[src/rtl/vend_change_tx.sv]
// rtl/vend_change_tx.sv - greedy coin-change transmitter emitting coin codes on D_out
// Outputs are registered, so each one shows the action of the state in the previous cycle.
module vend_change_tx #(
  parameter int AW         = 4,
  parameter int SW         = 4,
  parameter int INIT_1Y    = 4,
  parameter int INIT_05    = 4,
  parameter int GAP_CYCLES = 1
) (
  input  logic          Clk,
  input  logic          Reset,
  input  logic          Load,
  input  logic [AW-1:0] Amount,
  input  logic          Refill,
  output logic [1:0]    D_out,
  output logic          Busy,
  output logic          Done,
  output logic          Short,
  output logic [SW-1:0] Stock_1y,
  output logic [SW-1:0] Stock_05
);

  localparam int CW  = ((AW > SW) ? AW : SW) + 1;
  localparam int GCW = (GAP_CYCLES > 0) ? $clog2(GAP_CYCLES + 1) : 1;

  localparam logic [1:0] COIN_NONE = 2'b00;
  localparam logic [1:0] COIN_05   = 2'b01;
  localparam logic [1:0] COIN_1Y   = 2'b10;

  typedef enum logic [2:0] {S_IDLE, S_CHECK, S_EMIT, S_GAP, S_FIN} state_t;

  state_t        state_q;
  logic [AW-1:0] rem_q;
  logic [GCW-1:0] gap_q;
  logic          short_pend_q;
  logic [1:0]    d_out_q;
  logic          busy_q;
  logic          done_q;
  logic          short_q;
  logic [SW-1:0] stock_1y_q;
  logic [SW-1:0] stock_05_q;

  logic [CW-1:0] half_w;
  logic [CW-1:0] s1_w;
  logic [CW-1:0] n1_w;
  logic [CW-1:0] n05_w;
  logic          short_calc;
  logic          take_1y;
  logic [AW-1:0] rem_after;

  // Feasibility: after using as many 1-yuan coins as possible, the rest must fit in 0.5 stock.
  always_comb begin
    half_w     = CW'(rem_q >> 1);
    s1_w       = CW'(stock_1y_q);
    n1_w       = (s1_w < half_w) ? s1_w : half_w;
    n05_w      = CW'(rem_q) - (n1_w << 1);
    short_calc = n05_w > CW'(stock_05_q);
    take_1y    = (rem_q >= AW'(2)) && (stock_1y_q != '0);
    rem_after  = take_1y ? (rem_q - AW'(2)) : (rem_q - AW'(1));
  end

  always_ff @(posedge Clk or negedge Reset) begin
    if (!Reset) begin
      state_q      <= S_IDLE;
      rem_q        <= '0;
      gap_q        <= '0;
      short_pend_q <= 1'b0;
      d_out_q      <= COIN_NONE;
      busy_q       <= 1'b0;
      done_q       <= 1'b0;
      short_q      <= 1'b0;
      stock_1y_q   <= SW'(INIT_1Y);
      stock_05_q   <= SW'(INIT_05);
    end else begin
      d_out_q <= COIN_NONE;
      done_q  <= 1'b0;
      short_q <= 1'b0;
      busy_q  <= 1'b1;
      case (state_q)
        S_IDLE: begin
          busy_q <= Load;
          if (Load) begin
            rem_q   <= Amount;
            state_q <= S_CHECK;
          end else if (Refill) begin
            stock_1y_q <= SW'(INIT_1Y);
            stock_05_q <= SW'(INIT_05);
          end
        end
        S_CHECK: begin
          short_pend_q <= (rem_q != '0) && short_calc;
          if (rem_q == '0 || short_calc) state_q <= S_FIN;
          else                           state_q <= S_EMIT;
        end
        S_EMIT: begin
          if (take_1y) begin
            d_out_q    <= COIN_1Y;
            stock_1y_q <= stock_1y_q - SW'(1);
          end else begin
            d_out_q    <= COIN_05;
            stock_05_q <= stock_05_q - SW'(1);
          end
          rem_q <= rem_after;
          if (rem_after == '0) begin
            state_q <= S_FIN;
          end else if (GAP_CYCLES > 0) begin
            gap_q   <= GCW'(GAP_CYCLES - 1);
            state_q <= S_GAP;
          end else begin
            state_q <= S_EMIT;
          end
        end
        S_GAP: begin
          if (gap_q == '0) state_q <= S_EMIT;
          else             gap_q   <= gap_q - GCW'(1);
        end
        S_FIN: begin
          done_q  <= 1'b1;
          short_q <= short_pend_q;
          state_q <= S_IDLE;
        end
        default: state_q <= S_IDLE;
      endcase
    end
  end

  assign D_out    = d_out_q;
  assign Busy     = busy_q;
  assign Done     = done_q;
  assign Short    = short_q;
  assign Stock_1y = stock_1y_q;
  assign Stock_05 = stock_05_q;

endmodule

[config.mk]
export PLATFORM = asap7
export DESIGN_NAME = vend_change_tx
export DESIGN_NICKNAME = d
export VERILOG_FILES = /design/src/rtl/vend_change_tx.sv
export SDC_FILE = /design/constraint.sdc
export NUM_CORES = 1
export LEC_CHECK = 0
export BUFFER_PORTS_ARGS = -buffer_cell BUFx2_ASAP7_75t_R
export CAP_MARGIN = 0
export CORE_UTILIZATION = 55
export CORNER = WC
export DETAILED_ROUTE_END_ITERATION = 8
export PLACE_DENSITY = 0.78
export RECOVER_POWER = 25
export SLEW_MARGIN = 20
export SYNTH_ARGS = -nofsm -noshare
export SYNTH_HDL_FRONTEND = slang
export SYNTH_SLANG_ARGS = --single-unit
[constraint.sdc]
# times in ps, capacitances in fF
create_clock -name Clk -period 755 [get_ports Clk]
set_clock_uncertainty 20 [all_clocks]
set_input_delay 188.75 -clock Clk [delete_from_list [all_inputs] [get_ports Clk]]
set_output_delay 188.75 -clock Clk [all_outputs]
set_load 1 [all_outputs]
[asap7_excerpts/config.mk]
# From asap7/config.mk (excerpt)
# The design's config.mk overrides what is set with ?=.
export DONT_USE_CELLS          = *x1p*_ASAP7* *xp*_ASAP7*
export DONT_USE_CELLS          += SDF* ICG*
export IO_PLACER_H             ?= M4
export IO_PLACER_V             ?= M5
export PLACE_DENSITY ?= 0.60
export MIN_ROUTING_LAYER       ?= M2
export MIN_CLK_ROUTING_LAYER   ?= M4
export MAX_ROUTING_LAYER       ?= M7
[asap7_excerpts/tech.lef]
# From asap7/lef/asap7_tech_1x_201209.lef (excerpt)
LAYER M2
  TYPE ROUTING ;
  DIRECTION HORIZONTAL ;
  WIDTH 0.018 ;
  PITCH 0.045 0.036 ;
END M2
LAYER M3
  TYPE ROUTING ;
  DIRECTION VERTICAL ;
  PITCH 0.036 ;
  WIDTH 0.018 ;
END M3
LAYER M4
  TYPE ROUTING ;
  DIRECTION HORIZONTAL ;
  PITCH 0.048 ;
  WIDTH 0.024 ;
END M4
LAYER M5
  TYPE ROUTING ;
  DIRECTION VERTICAL ;
  PITCH 0.048 ;
  WIDTH 0.024 ;
END M5
LAYER M6
  TYPE ROUTING ;
  DIRECTION HORIZONTAL ;
  PITCH 0.064 ;
  WIDTH 0.032 ;
END M6
LAYER M7
  TYPE ROUTING ;
  DIRECTION VERTICAL ;
  PITCH 0.064 ;
  WIDTH 0.032 ;
  TYPE ROUTING ;
  DIRECTION VERTICAL ;
END M7
# From asap7/lef/asap7sc7p5t_28_R_1x_220121a.lef (excerpt)
SITE asap7sc7p5t
  CLASS CORE ;
  SIZE 0.054 BY 0.270 ;
END asap7sc7p5t
[asap7_excerpts/setRC.tcl]
# From asap7/setRC.tcl (excerpt)
# Resistance in kohm and capacitance in fF, per um of wire. Final timing uses extracted values instead.
set_layer_rc -layer M2 -resistance 4.62311E-02 -capacitance 1.84542E-01
set_layer_rc -layer M3 -resistance 3.63251E-02 -capacitance 1.53955E-01
set_layer_rc -layer M4 -resistance 2.03083E-02 -capacitance 1.89434E-01
set_layer_rc -layer M5 -resistance 1.93005E-02 -capacitance 1.71593E-01
set_layer_rc -layer M6 -resistance 1.18619E-02 -capacitance 1.76146E-01
set_layer_rc -layer M7 -resistance 1.25311E-02 -capacitance 1.47030E-01
set_wire_rc -signal -resistance 3.23151E-02 -capacitance 1.73323E-01
set_wire_rc -clock -resistance 5.13971E-02 -capacitance 1.44549E-01
[asap7_excerpts/cells.lib]
/* Parts of the Liberty data used for synthesis and timing (excerpt, values as in the source). It
   holds, for a selection of cell families, the type with the most instances after synthesis of the
   first run. It also covers part of the worst setup path after layout of the first run. Delay
   tables are given for some arcs of that path, cut to the rows and columns near its slews and
   loads. Units and nominal conditions, the same in each file, are given once. Other cells,
   attributes and tables are omitted. */
/* asap7/lib/NLDM/asap7sc7p5t_AO_RVT_SS_nldm_211120.lib.gz */
library (asap7sc7p5t_AO_RVT_SS_nldm_211120) {
  delay_model : table_lookup;
  capacitive_load_unit (1,ff);
  leakage_power_unit : "1pW";
  time_unit : "1ps";
  voltage_unit : "1V";
  nom_temperature : 100;
  nom_voltage : 0.63;
  operating_conditions (PVT_0P63V_100C) {
    process : 1;
    temperature : 100;
    voltage : 0.63;
  }
  cell (AO21x1_ASAP7_75t_R) {
    area : 0.08748;
    leakage_power () {
      value : 1595.57;
    }
    pin (Y) {
      direction : output;
      function : "(A1 * A2) + (B)";
      max_capacitance : 46.08;
    }
    pin (A1) {
      direction : input;
      capacitance : 0.514506;
    }
    pin (A2) {
      direction : input;
      capacitance : 0.528252;
    }
    pin (B) {
      direction : input;
      capacitance : 0.529141;
    }
  }
}
/* asap7/lib/NLDM/asap7sc7p5t_INVBUF_RVT_SS_nldm_220122.lib.gz */
library (asap7sc7p5t_INVBUF_RVT_SS_nldm_211120) {
  lu_table_template (delay_template_7x7_x1) {
    variable_1 : input_net_transition;
    variable_2 : total_output_net_capacitance;
  }
  cell (BUFx2_ASAP7_75t_R) {
    area : 0.0729;
    pin (Y) {
      direction : output;
      function : "A";
      max_capacitance : 92.16;
      timing () {
        related_pin : "A";
        timing_sense : positive_unate;
        timing_type : combinational;
        cell_rise (delay_template_7x7_x1) {
          index_1 ("20, 40, 80, 160");
          index_2 ("1.44, 2.88");
          values ( \
            "29.897, 35.1704", \
            "36.702, 41.9959", \
            "46.8935, 52.3365", \
            "60.9308, 66.7068" \
          );
        }
      }
    }
    pin (A) {
      direction : input;
      capacitance : 0.5065;
    }
  }
  cell (INVx1_ASAP7_75t_R) {
    area : 0.04374;
    leakage_power () {
      value : 707.158;
    }
    pin (Y) {
      direction : output;
      function : "!A";
      max_capacitance : 46.08;
      timing () {
        related_pin : "A";
        timing_sense : negative_unate;
        timing_type : combinational;
        cell_rise (delay_template_7x7_x1) {
          index_1 ("80, 160");
          index_2 ("1.44, 2.88");
          values ( \
            "36.0015, 49.924", \
            "47.861, 67.3146" \
          );
        }
      }
    }
    pin (A) {
      direction : input;
      capacitance : 0.578766;
    }
  }
}
/* asap7/lib/NLDM/asap7sc7p5t_SEQ_RVT_SS_nldm_220123.lib */
library (asap7sc7p5t_SEQ_RVT_SS_nldm_220123) {
  lu_table_template (delay_template_7x7) {
    variable_1 : input_net_transition;
    variable_2 : total_output_net_capacitance;
  }
  cell (DFFASRHQNx1_ASAP7_75t_R) {
    area : 0.37908;
    leakage_power () {
      value : 4004.39;
    }
    pin (QN) {
      direction : output;
      function : "IQN";
      max_capacitance : 46.08;
      timing () {
        related_pin : "CLK";
        timing_sense : non_unate;
        timing_type : rising_edge;
        cell_fall (delay_template_7x7) {
          index_1 ("40, 80");
          index_2 ("5.76, 11.52");
          values ( \
            "136.878, 169.595", \
            "147.952, 180.674" \
          );
        }
      }
    }
    pin (CLK) {
      direction : input;
      capacitance : 0.433982;
    }
    pin (D) {
      direction : input;
      capacitance : 0.527811;
    }
    pin (RESETN) {
      direction : input;
      capacitance : 0.704025;
    }
    pin (SETN) {
      direction : input;
      capacitance : 1.02641;
    }
    ff (IQN,IQNN) {
      clear : "!SETN";
      clocked_on : "CLK";
      next_state : "!D";
      preset : "!RESETN";
    }
  }
}
/* asap7/lib/NLDM/asap7sc7p5t_SIMPLE_RVT_SS_nldm_211120.lib.gz */
library (asap7sc7p5t_SIMPLE_RVT_SS_nldm_211120) {
  cell (AND3x1_ASAP7_75t_R) {
    area : 0.08748;
    leakage_power () {
      value : 1507.8;
    }
    pin (Y) {
      direction : output;
      function : "(A * B * C)";
      max_capacitance : 46.08;
    }
    pin (A) {
      direction : input;
      capacitance : 0.548668;
    }
    pin (B) {
      direction : input;
      capacitance : 0.511133;
    }
    pin (C) {
      direction : input;
      capacitance : 0.510343;
    }
  }
}
# --- Cells and area after synthesis of the first run, for the excerpt's cell types ---
synth_cell_usage:
  columns: ["lib_cell", "n", "area_um2"]
  rows:
  - ["INVx1", 26, 1.137]
  - ["DFFASRHQNx1", 21, 7.961]
  - ["AO21x1", 14, 1.225]
  - ["AND3x1", 7, 0.612]
  - ["BUFx2", 2, 0.146]
  - ["other types (26)", 70, 7.698]
  - ["all cells", 140, 18.779]

# --- Cell delays on the worst setup path of the routed design of the first run ---
# Extracted parasitics: loads include the wires, and delays are computed at the effective capacitance, not at the whole load.
layout_launch:
  kind: "register to output"
  launch_clk_at_ps: 72.0
layout_arcs:
  columns: ["lib_cell", "arc", "edges", "input_wire_delay_ps", "input_slew_ps", "fanout", "load_cap_fF", "cell_delay_ps", "out_arrival_ps"]
  rows:
  - ["DFFASRHQNx1", "CLK to QN", "rise to fall", 0.0, 60.7, 8, 6.26, 144.9, 216.9]
  - ["INVx1", "A to Y", "fall to rise", 1.0, 94.3, 2, 1.64, 40.2, 258.0]
  - ["BUFx2", "A to Y", "rise to rise", 0.1, 49.0, 1, 1.11, 37.8, 295.9]
layout_capture:
  arrival_ps: 296.0
  t_required_ps: 546.2
  path_slack_ps: 250.3

==> results of run 1 <==
-- worst min-delay path by stage --
stage,startpoint,end,slack (ps)
global route,rem_q[3],rem_q[3],75
floorplan,rem_q[3],rem_q[3],67
detailed placement,rem_q[3],rem_q[3],75
finish,rem_q[3],rem_q[3],74
CTS,rem_q[3],rem_q[3],73
global placement,rem_q[3],rem_q[3],73
-- synth_stat cells (2+ instances only) --
cell and instances:
AND2x2 4, NAND2x1 6, BUFx2 2, MAJx2 3, AOI21x1 8, AND3x1 7, AND4x1 4, DFFASRHQNx1 21
OR3x1 5, XOR2x2 2, AO32x1 3, AO21x2 2, BUFx6f 2, OAI21x1 6, OA21x2 6, NOR2x1 5
AO21x1 14, OR2x2 2, INVx1 26
-- logic make-up (layout without fill, tap and decap cells) --
logic type | after synthesis | count (layout)
DFF | 21 | 21
and+or+nand+nor | 37 | 37
other | 1 | 21
xor gates and xnor gates | 3 | 3
buffers and inverters | 31 | 51
adders and majority gates | 3 | 3
AOI/OAI and AO/OA | 44 | 44
-- through the flow --
| step | worst slack (ps) | instance area (µm²) | power (mW) | instances | hold WS, ps |
|---|---|---|---|---|---|
| 4_1_cts | 251 | 22.2 | 0.151 | 222 | 73.0 |
| 3_5_place_dp | 274 | 21.9 | 0.140 | 218 | 74.9 |
| 2_1_floorplan | 301 | 19.7 | 0.128 | 160 | 67.0 |
| 5_1_grt | 242 | 22.2 | 0.157 | 222 | 74.8 |
| 3_3_place_gp | 276 | 21.9 | 0.138 | 218 | 73.1 |
| 6_report | 250 | 22.2 | 0.152 | 222 | 74.2 |
-- final cells by class --
class | count | area, µm² | share of cell area, %
Tie cell | 21 | 0.919 | 4.14
Clock buffer | 3 | 0.219 | 0.985
Tap cell | 42 | 1.22 | 5.52
Timing Repair Buffer | 20 | 1.46 | 6.57
Multi-Input combinational cell | 87 | 9.11 | 41.0
Clock inverter | 1 | 0.0875 | 0.394
Sequential cell | 21 | 7.96 | 35.9
Inverter | 27 | 1.22 | 5.52
-- per-layer routing --
layer | wire length, µm | track usage [%]
M2 | 108 | 14.5
M3 | 169 | 14.5
M4 | 39 | 2.15
M5 | 13 | 2.81
M6 | 0 | 0
M7 | 0 | 0
-- registers in the layout, summed over array words and instances, names as in the netlist --
register	count
Stock_05	4
Short	1
state_q	3
D_out	2
rem_q	4
Done	1
Busy	1
short_pend_q	1
Stock_1y	4
-- power by group --
group          switching, mW  leakage (nW)  internal (mW)
logic                 0.0423           150         0.0449
clock network        0.00858          4.24        0.00380
registers             0.0147          50.5         0.0371
==> results.md, run 1 <==
* Post-route DRC at 0
* Critical path destination: Stock_1y[0]
* Port Buffer Count at 20
* Required time worst endpoint at 546 ps
* Crit-path cells: INVx1 -> BUFx2
* Setup_tns at 0 ps
* Chip width at 7.84 µm
* Die Span Y at 7.84 µm
* Final nets at 189
* CTS Root Cell: BUFx2
* Synth area leaders: DFFASRHQNx1 42%, AO21x1 6.5%, INVx1 6.1%, AOI21x1 5.0%, OAI21x1 3.7%
* Data arrival, critical path at 296 ps
* Gpl congestion at 0.503
* Vias per cell at 6.25
* Number of setup buffers added after CTS at 0
* P&R area growth vs syn at 18.2%
* Global-route usage over all layers at 6.91%
* H-tree depth at 1
* Slew margin rel. at 50.7%
* Status: finished, final reports clean
* Post-synthesis simple-gate area fraction at 18.6%
* Max-slew violation count at 0
* Final antenna-violating net count at 0
* Adder-cell share of the synthesized area at 2.10%
* Post-Syn Area at 18.8 µm²
* # rows at 21
* Initial DRC count at 24
* Dominant synthesized flop cell: DFFASRHQNx1
* Share of layout cells above drive strength 1 at 27.2%
* Post-synthesis compound-gate area fraction at 25.2%
* Cell count after synthesis at 140
* CP max-delay cell: DFFASRHQNx1
* Largest net degree at the start of global routing at 22
* Synth Register Bits at 21
* Ys async rst share at 100%
* Initial Utilization at 57.3%
* Crit Path Max Fanout at 8
* Largest family of logic cells by synthesized area: compound AO/OA/AOI/OAI gates
* RSZ-0062 raised after global routing: false
* Sequential share of the synthesized area at 42.4%
* Number of fillers in the final layout at 181
* Startpoint types: flop
* Post-CTS sizing at 0
* Total grt overflow at 0
* First-pass GRT wire length at 539 µm
* Max Root-Sink Buffers at 2
* Cell Pwr Density at 6830 nW/µm²
* DP Wirelength at 266 µm
* Static Leak at 204 nW
* Worst hold path class: reg2reg
* Largest stage delay, worst path at 145 ps
* VDD IR-drop max at 0.00482 V
* Hold Vio Cnt, Final at 0
* Final critical-path share of the clock period at 66.8%
* Vias in the first global route at 1246
* Worst-path clk slew at 61 ps
* Clock sink count at 21
* CP top delay family: flip-flops
* Vias at 1387
* IO Pins at 21
* Most frequent cells in the layout: 26 x INVx1, 23 x BUFx2, 21 x DFFASRHQNx1, 21 x TIEHIx1, 14 x AO21x1
* Max-Cap Viols at 0
* DR WL/cell at 1.49 µm
* Core area at 32.8 µm²
* Fin crit period at 505 ps
* CTS Buf Count at 3
* CP endpoint kind: output pin
* Achievable Freq at 1980 MHz
* N_diodes at 0
* Clock Latency Late Sink at 72 ps
* CTS tree: built
* Reg2reg setup slack at 262 ps
* Finish-stage setup viols at 0
* Top cell type's share of synthesized area at 42.4%
* Worst reg2reg path depth at 7
* Slew @ Worst Pin at 158 ps
* Core Util, Final at 67.8%
* Crit path from: Stock_1y[0]
* Critical path class: reg2out
* Crit path depth at 2
* Netlist cell types at 31
* Crit path buf inv count at 2
* R2R Path Start: rem_q[1]
* Drt pass-1 iters at 2
* Hold path cells at 1
* Worst flop-to-flop path endpoint: state_q[1]
* CTS Hold Buffers Added at 0
* Routed WL at 331 µm
* Largest area contributor in the netlist: DFFASRHQNx1
* Xor/xnor share of the synthesized area at 2.56%
* Full die area at 61.5 µm²
* Synthesized area per cell at 0.134 µm²
* Commonest non-fill, non-tap cell in the layout: INVx1
* Synth Warn # at 1
(Power assumes the default switching activity.)
==> inputs of run 2 (changes only) <==
- clock period: 755 -> 510 ps (I/O delays scaled with it)
==> run 2 against run 1 <==
Against the previous run: sequential power grew 34%; wire length grew 6.3%; clock power grew 84%; sequential cell count is the same; register-to-register slack lost 220 ps; critical path depth grew 5; via count grew 3.9%; total power grew 56%; die area is the same; non-clock buffer count grew 10; combinational power grew 65%; critical path type is now reg2reg; critical endpoint is now short_pend_q; largest power group unchanged.
==> results.md, run 2 (synthesis gave the netlist of run 1 again) <==
* Status: finished, final reports clean
* Pre-CTS WS at 47.8 ps (-226 ps)
* Routed WL at 352 µm (+6.3%)
* RSZ-0062 raised after global routing: false
* N_diodes at 0 (unchanged)
* Initial Utilization at 57.3% (unchanged)
* Final critical-path share of the clock period at 92.1%
* Most frequent cells in the layout: 33 x BUFx2, 26 x INVx1, 21 x DFFASRHQNx1, 21 x TIEHIx1, 14 x AO21x1
* CTS tree: built
* CTS Hold Buffers Added at 0 (unchanged)
* Chip width at 7.84 µm (unchanged)
* Port Buffer Count at 20 (unchanged)
* Finished Cell Area at 23.1 µm² (+3.8%)
* Core area at 32.8 µm² (unchanged)
* Final antenna-violating net count at 0 (unchanged)
* P&R area growth vs syn at 22.7%
* Post-route DRC at 0 (unchanged)
* Setup_tns at 0 ps (unchanged)
* First-pass GRT wire length at 595 µm (+10%)
* # rows at 21 (unchanged)
* Commonest non-fill, non-tap cell in the layout: BUFx2
* CP endpoint kind: flop
* Reg2reg setup slack at 40 ps (-222 ps)
* Total power at 0.236 mW (+56%)
* Number of fillers in the final layout at 194 (+7.2%)
* Startpoint types: flop
* Fin crit period at 470 ps
* CTS Root Cell: BUFx2
* Global-route usage over all layers at 7.81% (+0.90 points)
* IO Pins at 21 (unchanged)
* Gpl congestion at 0.486 (-3.4%)
* Post-DP Area at 22.6 µm² (+3.3%)
* Drt pass-1 iters at 2 (unchanged)
* Cell Pwr Density at 10300 nW/µm² (+50%)
* Hold Vio Cnt, Final at 0 (unchanged)
* Finish-stage setup viols at 0 (unchanged)
* Initial DRC count at 31 (+29%)
* Share of layout cells above drive strength 1 at 31.1% (+3.8 points)
* VDD IR-drop max at 0.00652 V (+35%)
* Max-slew violation count at 0 (unchanged)
* Achievable Freq at 2130 MHz
* Post-Layout Cell Count at 232 (+4.5%)
* Max-Cap Viols at 0 (unchanged)
* Die Span Y at 7.84 µm (unchanged)
* Crit Path Max Fanout at 6 (-2)
* Total grt overflow at 0 (unchanged)
* Max Root-Sink Buffers at 2 (unchanged)
* Final setup margin at 40.5 ps (-210 ps)
* Data arrival, critical path at 495 ps (+199 ps)
* Clock Latency Late Sink at 70 ps (-2 ps)
* Critical path class: reg2reg
* Vias in the first global route at 1383 (+11%)
* Placed Instances at 228 (+4.6%)
* Clock sink count at 21 (unchanged)
* Worst hold path class: in2async
* Largest net degree at the start of global routing at 22 (unchanged)
* Number of setup buffers added after CTS at 0 (unchanged)
* Worst-path clk slew at 57 ps (-4 ps)
* DP Wirelength at 284 µm (+6.7%)
* CTS Buf Count at 3 (unchanged)
* Final nets at 199 (+5.3%)
* Full die area at 61.5 µm² (unchanged)
* Static Leak at 219 nW (+7.2%)
* H-tree depth at 1 (unchanged)
* Wl on M2 at 121 µm (+12%)
* Required time worst endpoint at 536 ps (-11 ps)
* Vias at 1441 (+3.9%)
* Vias per cell at 6.21 (-0.58%)
* Post-CTS sizing at 0 (unchanged)
* DR WL/cell at 1.52 µm (+1.8%)
* M3 WL post-DR at 180 µm (+6.5%)
* Slew @ Worst Pin at 145 ps (-13.0 ps)
* Slew margin rel. at 54.8% (+4.1 points)
* Routed wl M4 at 37 µm (-5.1%)
-- run 2: worst paths after layout --
| path | startpoint | endpoint | depth (start not counted) |
|---|---|---|---|
| setup reg to reg | Stock_1y[0] | short_pend_q | 7 |
| max in group asynchronous | Reset | Stock_1y[2] | 1 |
| hold / removal | Reset | D_out[0] | 1 |
| min in group Clk | rem_q[3] | rem_q[3] | 1 |
| setup / recovery | Stock_1y[0] | short_pend_q | 7 |
| hold reg to reg | rem_q[3] | rem_q[3] | 1 |
-- run 2: metal layers --
metal / GRT usage, % / vias up / share of wire, %
M5: 2.95 / 0 / 3.4
M1: - / 550 / -
M7: 0 / - / 0
M4: 2.43 / 17 / 11
M6: 0 / 0 / 0
M3: 16.6 / 88 / 51
M2: 16.3 / 786 / 34
-- run 2: stage by stage --
step                      utilization [%]  hold slack [ps]
after floorplan                         -             64.7
after detailed placement             69.1             71.8
after global placement               69.1             71.8
after CTS                            70.4             47.7
final                                70.4             46.8
after global routing                 70.4             45.3
-- run 2: worst max-delay path, cell delays in order (launching register included) --
cell         delay (ps)
DFFASRHQNx1         132
BUFx2                54
XOR2x2               51
AND3x1               35
AO32x1               39
MAJx2                40
MAJx2                41
OA21x2               34
-- run 2: final cells by class --
class	instances	area [µm²]	area share (%)
multi-input cells	87	9.11	39.5
flip-flops and latches	21	7.96	34.5
repair buffers	30	2.19	9.49
inverters	27	1.22	5.31
well taps	42	1.22	5.31
tie cells	21	0.919	3.98
clock buffers	4	0.423	1.83
-- run 2: power breakdown --
group / internal (mW) / leakage [nW] / total [mW] / switching [mW]
sequential: 0.0549 / 50.5 / 0.0693 / 0.0143
combinational: 0.0719 / 161 / 0.144 / 0.0724
clock: 0.0112 / 7.07 / 0.0228 / 0.0116
==> inputs of run 3 (changes only) <==
- clock period: 510 -> 460 ps (I/O delays scaled with it)
==> run 3 against run 2 <==
Against the previous run: combinational power increased by 22%; wire length increased by 0.57%; setup slack got worse by 37 ps; critical path depth unchanged; via count increased by 3.1%; final cell count increased by 3.9%; largest cell class unchanged; highest routed layer unchanged; sequential power increased by 5.5%.
==> results.md, run 3 (synthesis gave the netlist of run 1 again) <==
* Final nets at 208 (+4.5%)
* RSZ-0062 raised after global routing: true
* Die Span Y at 7.84 µm (unchanged)
* IO Pins at 21 (unchanged)
* Core Util, Final at 72.1% (+1.7 points)
* Full die area at 61.5 µm² (unchanged)
* Static Leak at 227 nW (+3.8%)
* WHS at 36.0 ps (-10.8 ps)
* Power Internal at 0.156 mW (+13%)
* Core area at 32.8 µm² (unchanged)
* Slew margin rel. at 55.2% (+0.44 points)
* Worst reg2reg path depth at 7 (unchanged)
* Footprint of the multi-input gates at 9.13 µm² (+0.16%)
* Gpl congestion at 0.499 (+2.7%)
* Crit Path Max Fanout at 5 (-1)
* Slew @ Worst Pin at 143 ps (-1.42 ps)
* Register area at 7.96 µm² (unchanged)
* P&R area growth vs syn at 25.8%
* Routed WL at 354 µm (+0.57%)
* Fin crit period at 456 ps (-13.2 ps)
* Largest net degree at the start of global routing at 22 (unchanged)
* Flop pwr share at 27.4% (-1.9 points)
* Required time worst endpoint at 484 ps (-52 ps)
* DP Wirelength at 287 µm (+1.1%)
* CTS Root Cell: BUFx2
* Port Buffer Count at 20 (unchanged)
* Worst hold path class: in2async
* Worst-path clk slew at 54 ps (-3 ps)
* CP endpoint kind: flop
* Vias at 1485 (+3.1%)
* Max-Cap Viols at 0 (unchanged)
* Most frequent cells in the layout: 41 x BUFx2, 26 x INVx1, 21 x DFFASRHQNx1, 21 x TIEHIx1, 14 x AO21x1
* Initial DRC count at 40 (+29%)
* Vias in the first global route at 1389 (+0.43%)
* Logic gate share of total power at 65.4% (+4.3 points)
* Post-route DRC at 0 (unchanged)
* Post-Layout Cell Count at 241 (+3.9%)
* Hold Vio Cnt, Final at 0 (unchanged)
* Vias per cell at 6.16 (-0.80%)
* Final antenna-violating net count at 0 (unchanged)
* CTS tree: built
* Status: finished, final reports clean
* DR WL/cell at 1.47 µm (-3.2%)
* Critical path class: reg2reg
* Total grt overflow at 0 (unchanged)
* Max-slew violation count at 0 (unchanged)
* VDD IR-drop max at 0.00740 V (+13%)
* CTS Hold Buffers Added at 0 (unchanged)
* Placed Instances at 235 (+3.1%)
* Net Sw Power at 0.111 mW (+13%)
* Number of fillers in the final layout at 171 (-12%)
* Final critical-path share of the clock period at 99.2% (+7.1 points)
* Cell Pwr Density at 11300 nW/µm² (+10%)
* Initial Utilization at 57.3% (unchanged)
* Commonest non-fill, non-tap cell in the layout: BUFx2
* Clk pwr share at 7.2% (-2.4 points)
* Clock sink count at 21 (unchanged)
* Total power at 0.267 mW (+13%)
* Achievable Freq at 2190 MHz (+2.9%)
* Drt pass-1 iters at 2 (unchanged)
* N_diodes at 0 (unchanged)
* Global-route usage over all layers at 7.50% (-0.31 points)
* Startpoint types: flop
* Max Root-Sink Buffers at 2 (unchanged)
* Share of layout cells above drive strength 1 at 34.7% (+3.6 points)
* Setup_tns at 0 ps (unchanged)
* Chip width at 7.84 µm (unchanged)
* First-pass GRT wire length at 586 µm (-1.5%)
* Data arrival, critical path at 480 ps (-15 ps)
* Finish-stage setup viols at 0 (unchanged)
* H-tree depth at 1 (unchanged)
* Sw Share at 41.6% (+0.070 points)
* # rows at 21 (unchanged)
* CTS Buf Count at 3 (unchanged)
* Clock Latency Late Sink at 69 ps (-2 ps)
[run 3: area by class of cell]
type | instances | share of cell area [%]
sequential | 21 | 33.7
clock buffer | 4 | 1.23
tap | 42 | 5.19
tie | 21 | 3.89
timing repair buffer | 39 | 12.2
multi-input combinational | 87 | 38.6
inverter | 27 | 5.19
[run 3: worst max-delay path, stage by stage (launching register included)]
cell and delay (ps):
DFFASRHQNx1 126, BUFx3 46, XOR2x2 49, AND3x1 35, AO32x1 39, MAJx2 37, MAJx2 43, OA21x2 34
[run 3: path summary, 6_finish.rpt]
check | start | end | slack, ps
min in group Clk | Amount[1] | rem_q[1] | 74
setup / recovery | Stock_1y[0] | short_pend_q | 4
hold reg to reg | short_pend_q | short_pend_q | 84
max in group asynchronous | Reset | Stock_1y[2] | 308
setup reg to reg | Stock_1y[0] | short_pend_q | 4
hold / removal | Reset | Stock_05[3] | 36
[run 3: through the flow]
| step | instance area [µm²] | setup WS (ps) |
|---|---|---|
| after floorplan | 19.7 | 6.15 |
| after global placement | 23.1 | 8.73 |
| after detailed placement | 23.1 | 0.809 |
| after CTS | 23.5 | 0.810 |
| after global routing | 23.6 | -3.72 |
| final | 23.6 | 3.73 |
[run 3: what timing repair did]
item / CTS / global route
setup buffers: 1 / 1
pin swaps: 0 / 4
setup endpoints to repair: 1 / 3
hold endpoints to repair: 0 / 0
cloned: 0 / 0
resized for setup: 0 / 2
[run 3: per-layer routing]
layer	global-route usage, %	vias to the layer above	wire [µm]
M7	0	-	0
M6	0	0	0
M5	2.09	0	10
M4	2.22	14	40
M3	16.5	94	188
M2	15.8	809	114
M1	-	568	-
[run 3: power by group through the flow]
| stage | combinational (mW) | sequential (mW) | clock, mW |
|---|---|---|---|
| 5_1_grt | 0.182 | 0.0742 | 0.0206 |
| 2_1_floorplan | 0.134 | 0.0764 | 0 |
| 3_3_place_gp | 0.167 | 0.0748 | 0 |
| 6_report | 0.175 | 0.0731 | 0.0192 |
| 4_1_cts | 0.172 | 0.0730 | 0.0194 |
| 3_5_place_dp | 0.169 | 0.0750 | 0 |
